`src/rtl/conv_mac_seq_if.sv`:
```
// conv_mac_seq_if: request/operand/result bundle for the sequential conv MAC.
//   start, image, weight, bias  : request and operands (window buffer -> MAC)
//   in_ready, busy              : MAC status
//   result, out_valid           : result side (MAC -> feature-map writer)
//   out_ready                   : writer accepts the result
// master = requester/consumer side, slave = the MAC unit.
interface conv_mac_seq_if #(
  parameter int unsigned DATA_WIDTH = 16,
  parameter int unsigned TAPS       = 18
);
  logic                       start;
  logic                       in_ready;
  logic [TAPS*DATA_WIDTH-1:0] image;
  logic [TAPS*DATA_WIDTH-1:0] weight;
  logic [DATA_WIDTH-1:0]      bias;
  logic                       busy;
  logic [DATA_WIDTH-1:0]      result;
  logic                       out_valid;
  logic                       out_ready;

  modport master (
    output start, image, weight, bias, out_ready,
    input  in_ready, busy, result, out_valid
  );

  modport slave (
    input  start, image, weight, bias, out_ready,
    output in_ready, busy, result, out_valid
  );
endinterface

```
`src/rtl/conv_mac_seq.sv`:
```
// conv_mac_seq: sequential fp16 3D convolution for one output pixel.
// Captures a C x K_WID x K_LEN window, its weights and a bias on start, then accumulates
// LANES products per cycle in a fixed order and presents the (optionally ReLU'd) sum
// through a valid/ready handshake.
// Ports:
//   clk    : clock, rising edge
//   reset  : asynchronous, active-high
//   bus    : conv_mac_seq_if.slave (start/in_ready, image/weight/bias, busy,
//            result/out_valid/out_ready)
module conv_mac_seq #(
  parameter int unsigned DATA_WIDTH = 16,
  parameter int unsigned IN_CH      = 2,
  parameter int unsigned K_LEN      = 3,
  parameter int unsigned K_WID      = 3,
  parameter int unsigned LANES      = 1,
  parameter int unsigned RELU_EN    = 0
) (
  input logic           clk,
  input logic           reset,
  conv_mac_seq_if.slave bus
);
  localparam int unsigned TAPS = IN_CH * K_LEN * K_WID;
  localparam int unsigned CW   = $clog2(TAPS) + 1;
  localparam logic [15:0] QNAN = 16'h7E00;

  localparam logic [1:0] IDLE = 2'd0;
  localparam logic [1:0] MAC  = 2'd1;
  localparam logic [1:0] DONE = 2'd2;

  if ((TAPS % LANES) != 0) begin : g_lanes_check
    $error("conv_mac_seq: LANES must divide IN_CH*K_LEN*K_WID");
  end
  if (DATA_WIDTH != 16) begin : g_width_check
    $error("conv_mac_seq: only fp16 (DATA_WIDTH=16) is supported");
  end

  // ---------------------------------------------------------------- fp16 helpers
  function automatic logic is_nan(input logic [15:0] v);
    return (v[14:10] == 5'h1F) && (v[9:0] != 10'd0);
  endfunction

  function automatic logic is_inf(input logic [15:0] v);
    return (v[14:10] == 5'h1F) && (v[9:0] == 10'd0);
  endfunction

  // Subnormals share the exponent of the smallest normal.
  function automatic int eff_exp(input logic [4:0] e);
    return (e == 5'd0) ? 1 : int'(e);
  endfunction

  // Right shift that ORs every bit shifted out into bit 0.
  function automatic logic [31:0] shr_sticky(input logic [31:0] v, input int sh);
    logic [31:0] mask;
    if (sh >= 32) return {31'd0, |v};
    mask = (32'd1 << sh) - 32'd1;
    return (v >> sh) | {31'd0, |(v & mask)};
  endfunction

  // Normalise and round-to-nearest-even. mant has 1.0 at bit 30 for biased exponent exp_in.
  function automatic logic [15:0] round_pack(input logic sign, input int exp_in,
                                             input logic [31:0] mant_in);
    logic [31:0] m;
    logic [11:0] r;
    logic        rnd;
    logic        denorm;
    int          e;
    m      = mant_in;
    e      = exp_in;
    denorm = 1'b0;
    if (m == 32'd0) return {sign, 15'd0};
    if (m[31]) begin
      m = {1'b0, m[31:2], m[1] | m[0]};
      e = e + 1;
    end
    for (int i = 0; i < 31; i++) begin
      if (!m[30]) begin
        m = m << 1;
        e = e - 1;
      end
    end
    if (e < 1) begin
      m      = shr_sticky(m, 1 - e);
      denorm = 1'b1;
    end
    rnd = m[19] & ((|m[18:0]) | m[20]);
    r   = {1'b0, m[30:20]} + {11'd0, rnd};
    // A subnormal that rounds up to 1.0 becomes the smallest normal via r[10].
    if (denorm) return {sign, 4'd0, r[10], r[9:0]};
    if (r[11]) begin
      r = r >> 1;
      e = e + 1;
    end
    if (e >= 31) return {sign, 5'h1F, 10'd0};
    return {sign, e[4:0], r[9:0]};
  endfunction

  function automatic logic [15:0] fp_mul(input logic [15:0] a, input logic [15:0] b);
    logic        s;
    logic [10:0] ma;
    logic [10:0] mb;
    logic [21:0] p;
    int          e;
    s = a[15] ^ b[15];
    if (is_nan(a) || is_nan(b)) return QNAN;
    if ((is_inf(a) && (b[14:0] == 15'd0)) || (is_inf(b) && (a[14:0] == 15'd0))) return QNAN;
    if (is_inf(a) || is_inf(b)) return {s, 5'h1F, 10'd0};
    ma = {a[14:10] != 5'd0, a[9:0]};
    mb = {b[14:10] != 5'd0, b[9:0]};
    p  = ma * mb;
    e  = eff_exp(a[14:10]) + eff_exp(b[14:10]) - 15;
    return round_pack(s, e, {p, 10'd0});
  endfunction

  function automatic logic [15:0] fp_add(input logic [15:0] a, input logic [15:0] b);
    logic [15:0] x;
    logic [15:0] y;
    logic [31:0] mx;
    logic [31:0] my;
    logic [31:0] m;
    int          ex;
    int          ey;
    if (is_nan(a) || is_nan(b)) return QNAN;
    if (is_inf(a) && is_inf(b) && (a[15] != b[15])) return QNAN;
    if (is_inf(a)) return a;
    if (is_inf(b)) return b;
    // x carries the larger magnitude and therefore the result sign.
    if (b[14:0] > a[14:0]) begin
      x = b;
      y = a;
    end else begin
      x = a;
      y = b;
    end
    ex = eff_exp(x[14:10]);
    ey = eff_exp(y[14:10]);
    mx = {1'b0, x[14:10] != 5'd0, x[9:0], 20'd0};
    my = shr_sticky({1'b0, y[14:10] != 5'd0, y[9:0], 20'd0}, ex - ey);
    if (x[15] == y[15]) m = mx + my;
    else                m = mx - my;
    if (m == 32'd0) return {x[15] & y[15], 15'd0};
    return round_pack(x[15], ex, m);
  endfunction

  // ---------------------------------------------------------------- datapath / FSM
  logic [1:0]                 state_q;
  logic [CW-1:0]              tap_q;
  logic [DATA_WIDTH-1:0]      acc_q;
  logic [DATA_WIDTH-1:0]      acc_sum;
  logic [DATA_WIDTH-1:0]      result_q;
  logic                       out_valid_q;
  logic [TAPS*DATA_WIDTH-1:0] img_q;
  logic [TAPS*DATA_WIDTH-1:0] wgt_q;
  logic                       last_tap;
  int                         idx;

  // Lanes are folded left to right so the rounding sequence is fixed.
  always_comb begin
    acc_sum = acc_q;
    idx     = 0;
    for (int l = 0; l < int'(LANES); l++) begin
      idx = int'(tap_q) + l;
      if (idx < int'(TAPS)) begin
        acc_sum = fp_add(acc_sum,
                         fp_mul(img_q[(int'(TAPS) - 1 - idx) * int'(DATA_WIDTH) +: DATA_WIDTH],
                                wgt_q[(int'(TAPS) - 1 - idx) * int'(DATA_WIDTH) +: DATA_WIDTH]));
      end
    end
  end

  assign last_tap = (tap_q == CW'(TAPS - LANES));

  always_ff @(posedge clk or posedge reset) begin
    if (reset) begin
      state_q     <= IDLE;
      tap_q       <= '0;
      acc_q       <= '0;
      result_q    <= '0;
      out_valid_q <= 1'b0;
      img_q       <= '0;
      wgt_q       <= '0;
    end else begin
      case (state_q)
        IDLE: begin
          if (bus.start) begin
            img_q   <= bus.image;
            wgt_q   <= bus.weight;
            acc_q   <= bus.bias;
            tap_q   <= '0;
            state_q <= MAC;
          end
        end
        MAC: begin
          acc_q <= acc_sum;
          tap_q <= tap_q + CW'(LANES);
          if (last_tap) begin
            result_q    <= ((RELU_EN != 0) && acc_sum[DATA_WIDTH-1]) ? '0 : acc_sum;
            out_valid_q <= 1'b1;
            state_q     <= DONE;
          end
        end
        DONE: begin
          if (bus.out_ready) begin
            out_valid_q <= 1'b0;
            result_q    <= '0;
            state_q     <= IDLE;
          end
        end
        default: state_q <= IDLE;
      endcase
    end
  end

  assign bus.in_ready  = (state_q == IDLE);
  assign bus.busy      = (state_q != IDLE);
  assign bus.result    = result_q;
  assign bus.out_valid = out_valid_q;
endmodule

```
`src/flat_wrapper.sv`:
```
// flat-port wrapper written by rule: the top's interface ports become plain ports
module conv_mac_seq_flat 
#(
  parameter int unsigned DATA_WIDTH = 16,
  parameter int unsigned IN_CH      = 2,
  parameter int unsigned K_LEN      = 3,
  parameter int unsigned K_WID      = 3,
  parameter int unsigned LANES      = 1,
  parameter int unsigned RELU_EN    = 0
)
  (clk, reset, bus_start, bus_image, bus_weight, bus_bias, bus_out_ready, bus_in_ready, bus_busy, bus_result, bus_out_valid);
  conv_mac_seq_if #(.DATA_WIDTH(DATA_WIDTH), .TAPS((18))) bus_i ();
  input logic clk;
  input logic reset;
  input wire logic [$bits(bus_i.start)-1:0] bus_start;
  input wire logic [$bits(bus_i.image)-1:0] bus_image;
  input wire logic [$bits(bus_i.weight)-1:0] bus_weight;
  input wire logic [$bits(bus_i.bias)-1:0] bus_bias;
  input wire logic [$bits(bus_i.out_ready)-1:0] bus_out_ready;
  output wire logic [$bits(bus_i.in_ready)-1:0] bus_in_ready;
  output wire logic [$bits(bus_i.busy)-1:0] bus_busy;
  output wire logic [$bits(bus_i.result)-1:0] bus_result;
  output wire logic [$bits(bus_i.out_valid)-1:0] bus_out_valid;
  assign bus_i.start = bus_start;
  assign bus_i.image = bus_image;
  assign bus_i.weight = bus_weight;
  assign bus_i.bias = bus_bias;
  assign bus_i.out_ready = bus_out_ready;
  assign bus_in_ready = bus_i.in_ready;
  assign bus_busy = bus_i.busy;
  assign bus_result = bus_i.result;
  assign bus_out_valid = bus_i.out_valid;
  conv_mac_seq #(.DATA_WIDTH(DATA_WIDTH), .IN_CH(IN_CH), .K_LEN(K_LEN), .K_WID(K_WID), .LANES(LANES), .RELU_EN(RELU_EN)) u_core (.clk(clk), .reset(reset), .bus(bus_i));
endmodule
```
`config.mk`:
```
export PLATFORM = ihp-sg13g2
export DESIGN_NAME = conv_mac_seq_flat
export DESIGN_NICKNAME = d
export VERILOG_FILES = /design/src/rtl/conv_mac_seq_if.sv /design/src/rtl/conv_mac_seq.sv /design/src/flat_wrapper.sv
export SDC_FILE = /design/constraint.sdc
export NUM_CORES = 2
export LEC_CHECK = 0
export BUFFER_PORTS_ARGS = -buffer_cell sg13g2_buf_2
export CAP_MARGIN = 20
export CORE_ASPECT_RATIO = 1.2
export CORE_MARGIN = 22
export CORE_UTILIZATION = 55
export DETAILED_ROUTE_END_ITERATION = 7
export HOLD_SLACK_MARGIN = 0.05
export PLACE_DENSITY = 0.82
export SYNTH_ARGS = -nofsm -noshare
export SYNTH_HDL_FRONTEND = slang
export SYNTH_SLANG_ARGS = --single-unit
```
`constraint.sdc`:
```
create_clock -name clk -period 46.2 [get_ports clk]
set_input_delay 9.24 -clock clk [delete_from_list [all_inputs] [get_ports clk]]
set_output_delay 9.24 -clock clk [all_outputs]
set_load 0.02 [all_outputs]
```
==> flow_summary.toml <==
[layout]
layout_common_cells = "mux2_1 (982), buf_1 (669), nor2_1 (662)"
final_cell_count_no_fill = 8593
layout_commonest_cell = "mux2_1"
antenna_cells = 0
area_growth_pct = -0.835
nFillCells = 11700
final_nets = 9187
drive_gt1_share_pct = 10.8

[critical_path]
worst-setup-path-type = "reg -> reg"
arrival_ns = 25.00
critPathMaxFanout = 8
cpMaxStageDelayCell = "nor3_1"
cp_common_cell = "buf_1"
cpPeakStageDelay_ns = 0.58
endpoint_kind = "register"
cp-start-kind = "register"
worstPathRequired_ns = 46.41

[place]
hpwlAfterDp_um = 270000
numPortBuffers = 614
gp_congestion = 0.713
dpl.cell_count = 8494
preCtsSetupSlack_ns = 22.44

[global_route]
top_usage_layer = "Metal2"
grt_start_max_net_pins = 17
grt_util_metal4_pct = 3.20
grtUsagemetal2_pct = 37.4
grt_usage_pct = 15.7
grt_pass1_wl_um = 483000
grt_pass1_vias = 62500
antenna_found_initial = 1
grt_util_metal3_pct = 23.7
gr-total-overflow = 0

[detailed_routing]
first_iter_violations = 7773
vias = 68100
metal3WireLength_um = 141000
dr.pass1.iters = 5
metal2_length_um = 144000
drcViolationCount = 0
wl_metal4_um = 45200
postRouteAntennaNets = 0
routedWlPerCell_um = 38.8
vias_per_cell = 7.92
wl_um = 333000

[sta]
period_share_pct = 53.6
finalHoldViolCount = 0
fin_worst_skew_ns = 0.0272
worstMarginPinSlew_ns = 0.892
setup_viol = 0
slew_headroom_pct = 64.4
finalCriticalPeriod_ns = 24.78
drv_fanout = 1
holdWs_ns = 0.316
slew_violations = 0
max_freq_mhz = 40.3
setup_slack_ns = 21.42
rsz0062_at_grt = "false"
fin_setup_tns_ns = 0

[status]
status = "finished, violations left"
violations = "fanout limit"

[synthesis]
ys_warn_count = 1
ys_types = 46
synth_nets = 9121
syn_area_per_cell_um2 = 14.1
ys_seq_area_share_pct = 25.2
syn-instance-count = 8525
ys.flop_type = "dfrbpq_1"
yosys_register_bits = 617
syn_area_um2 = 120000

[cts]
cts_resized = 0
clk_pin_slew_ns = 0.02
post-cts-setup-buffers = 0
cts_hold_buf = 0
cts_tree = "done"
clk_latency_ns = 0.35
numCtsBuffers = 95
clockBufferDepth = 3
h-tree-depth = 4
cts_root_buf = "buf_16"
cts.sinks = 617

[job]
maxCapViolCount = 0

[floorplan]
die-width_um = 470
dieArea_um2 = 261000
die_h_um = 555
start_util_pct = 55.1
row_count = 135
core_um2 = 217000
ios = 615
nWellTaps = 0

[hold_path]
hold_class = "reg -> reg"
==> per-stage QoR <==
stage	instance area [µm²]	utilization, %
after floorplan	120000	-
after global placement	114000	52.6
after detailed placement	114000	52.6
after CTS	119000	54.7
after global routing	119000	54.7
final	119000	54.7
==> kinds of logic (layout without fill, tap and decap cells) <==
logic type	count (synthesis)	after routing	share of synthesized area [%]
flip-flops	617	617	25.2
AND/OR/NAND/NOR	3068	3068	23.4
buffers and inverters	1506	1574	14.2
XOR/XNOR	358	358	4.34
AO/OA/AOI/OAI	1970	1970	17.3
multiplexers	1006	1006	15.5
==> critical path, delay by kind of cell (launching register included) <==
| family | cells | cell delay, ns |
|---|---|---|
| AND/OR/NAND/NOR | 35 | 7.27 |
| AO/OA/AOI/OAI | 34 | 6.35 |
| buffers and inverters | 22 | 4.71 |
| XOR/XNOR | 17 | 3.99 |
| multiplexers | 10 | 2.10 |
| flip-flops | 1 | 0.20 |
==> flip-flops by register name, indices dropped and copies added, names as in the netlist <==
| signal | count |
|---|---|
| u_core.state_q | 2 |
| u_core.bus.result | 16 |
| u_core.wgt_q | 288 |
| u_core.bus.out_valid | 1 |
| u_core.img_q | 288 |
| u_core.acc_q | 16 |
| u_core.tap_q | 6 |
==> worst paths after layout <==
check / startpoint / endpoint / slack, ns / depth (start not counted)
worst min-delay path: u_core.img_q[29]$_DFFE_PP0P_ / u_core.img_q[29]$_DFFE_PP0P_ / 0.32 / 1
worst max-delay path: u_core.tap_q[0]$_DFFE_PP0P_ / u_core.bus.result[0]$_DFFE_PP0P_ / 21.42 / 118
worst min register to register: u_core.img_q[29]$_DFFE_PP0P_ / u_core.img_q[29]$_DFFE_PP0P_ / 0.32 / 1
min in group asynchronous: reset / u_core.wgt_q[75]$_DFFE_PP0P_ / 9.20 / 2
worst max register to register: u_core.tap_q[0]$_DFFE_PP0P_ / u_core.bus.result[0]$_DFFE_PP0P_ / 21.42 / 118
max in group asynchronous: reset / u_core.img_q[157]$_DFFE_PP0P_ / 34.38 / 12
==> Yosys cell counts (267+ instances only) <==
library cell / number / area share, %
mux2_1: 982 / 15
nor2_1: 662 / 4.0
o21ai_1: 633 / 4.8
nand2_1: 619 / 3.8
dfrbpq_1: 617 / 25
a21oi_1: 580 / 4.4
buf_1: 497 / 3.0
nand3_1: 330 / 2.5
buf_2: 329 / 2.5
buf_4: 291 / 3.5
xnor2_1: 274 / 3.3
a21o_1: 267 / 2.8
==> area by class of cell <==
class,instances,area [µm²],share of cell area (%)
Clock buffer,98,4450,3.74
Clock inverter,1,5.44,0.00458
Inverter,192,1090,0.913
Multi-Input combinational cell,6402,72600,61.1
Sequential cell,617,30200,25.4
Timing Repair Buffer,1283,10400,8.78
==> per-layer routing <==
metal / part of all wire (%) / up-vias
Metal1: - / 30200
Metal2: 43 / 32000
Metal3: 42 / 5552
Metal4: 14 / 233
Metal5: 0.68 / -
Power is left out: the tool's default activity adds up to more than one toggle a clock period on the data nets, which glitch-free logic cannot reach.
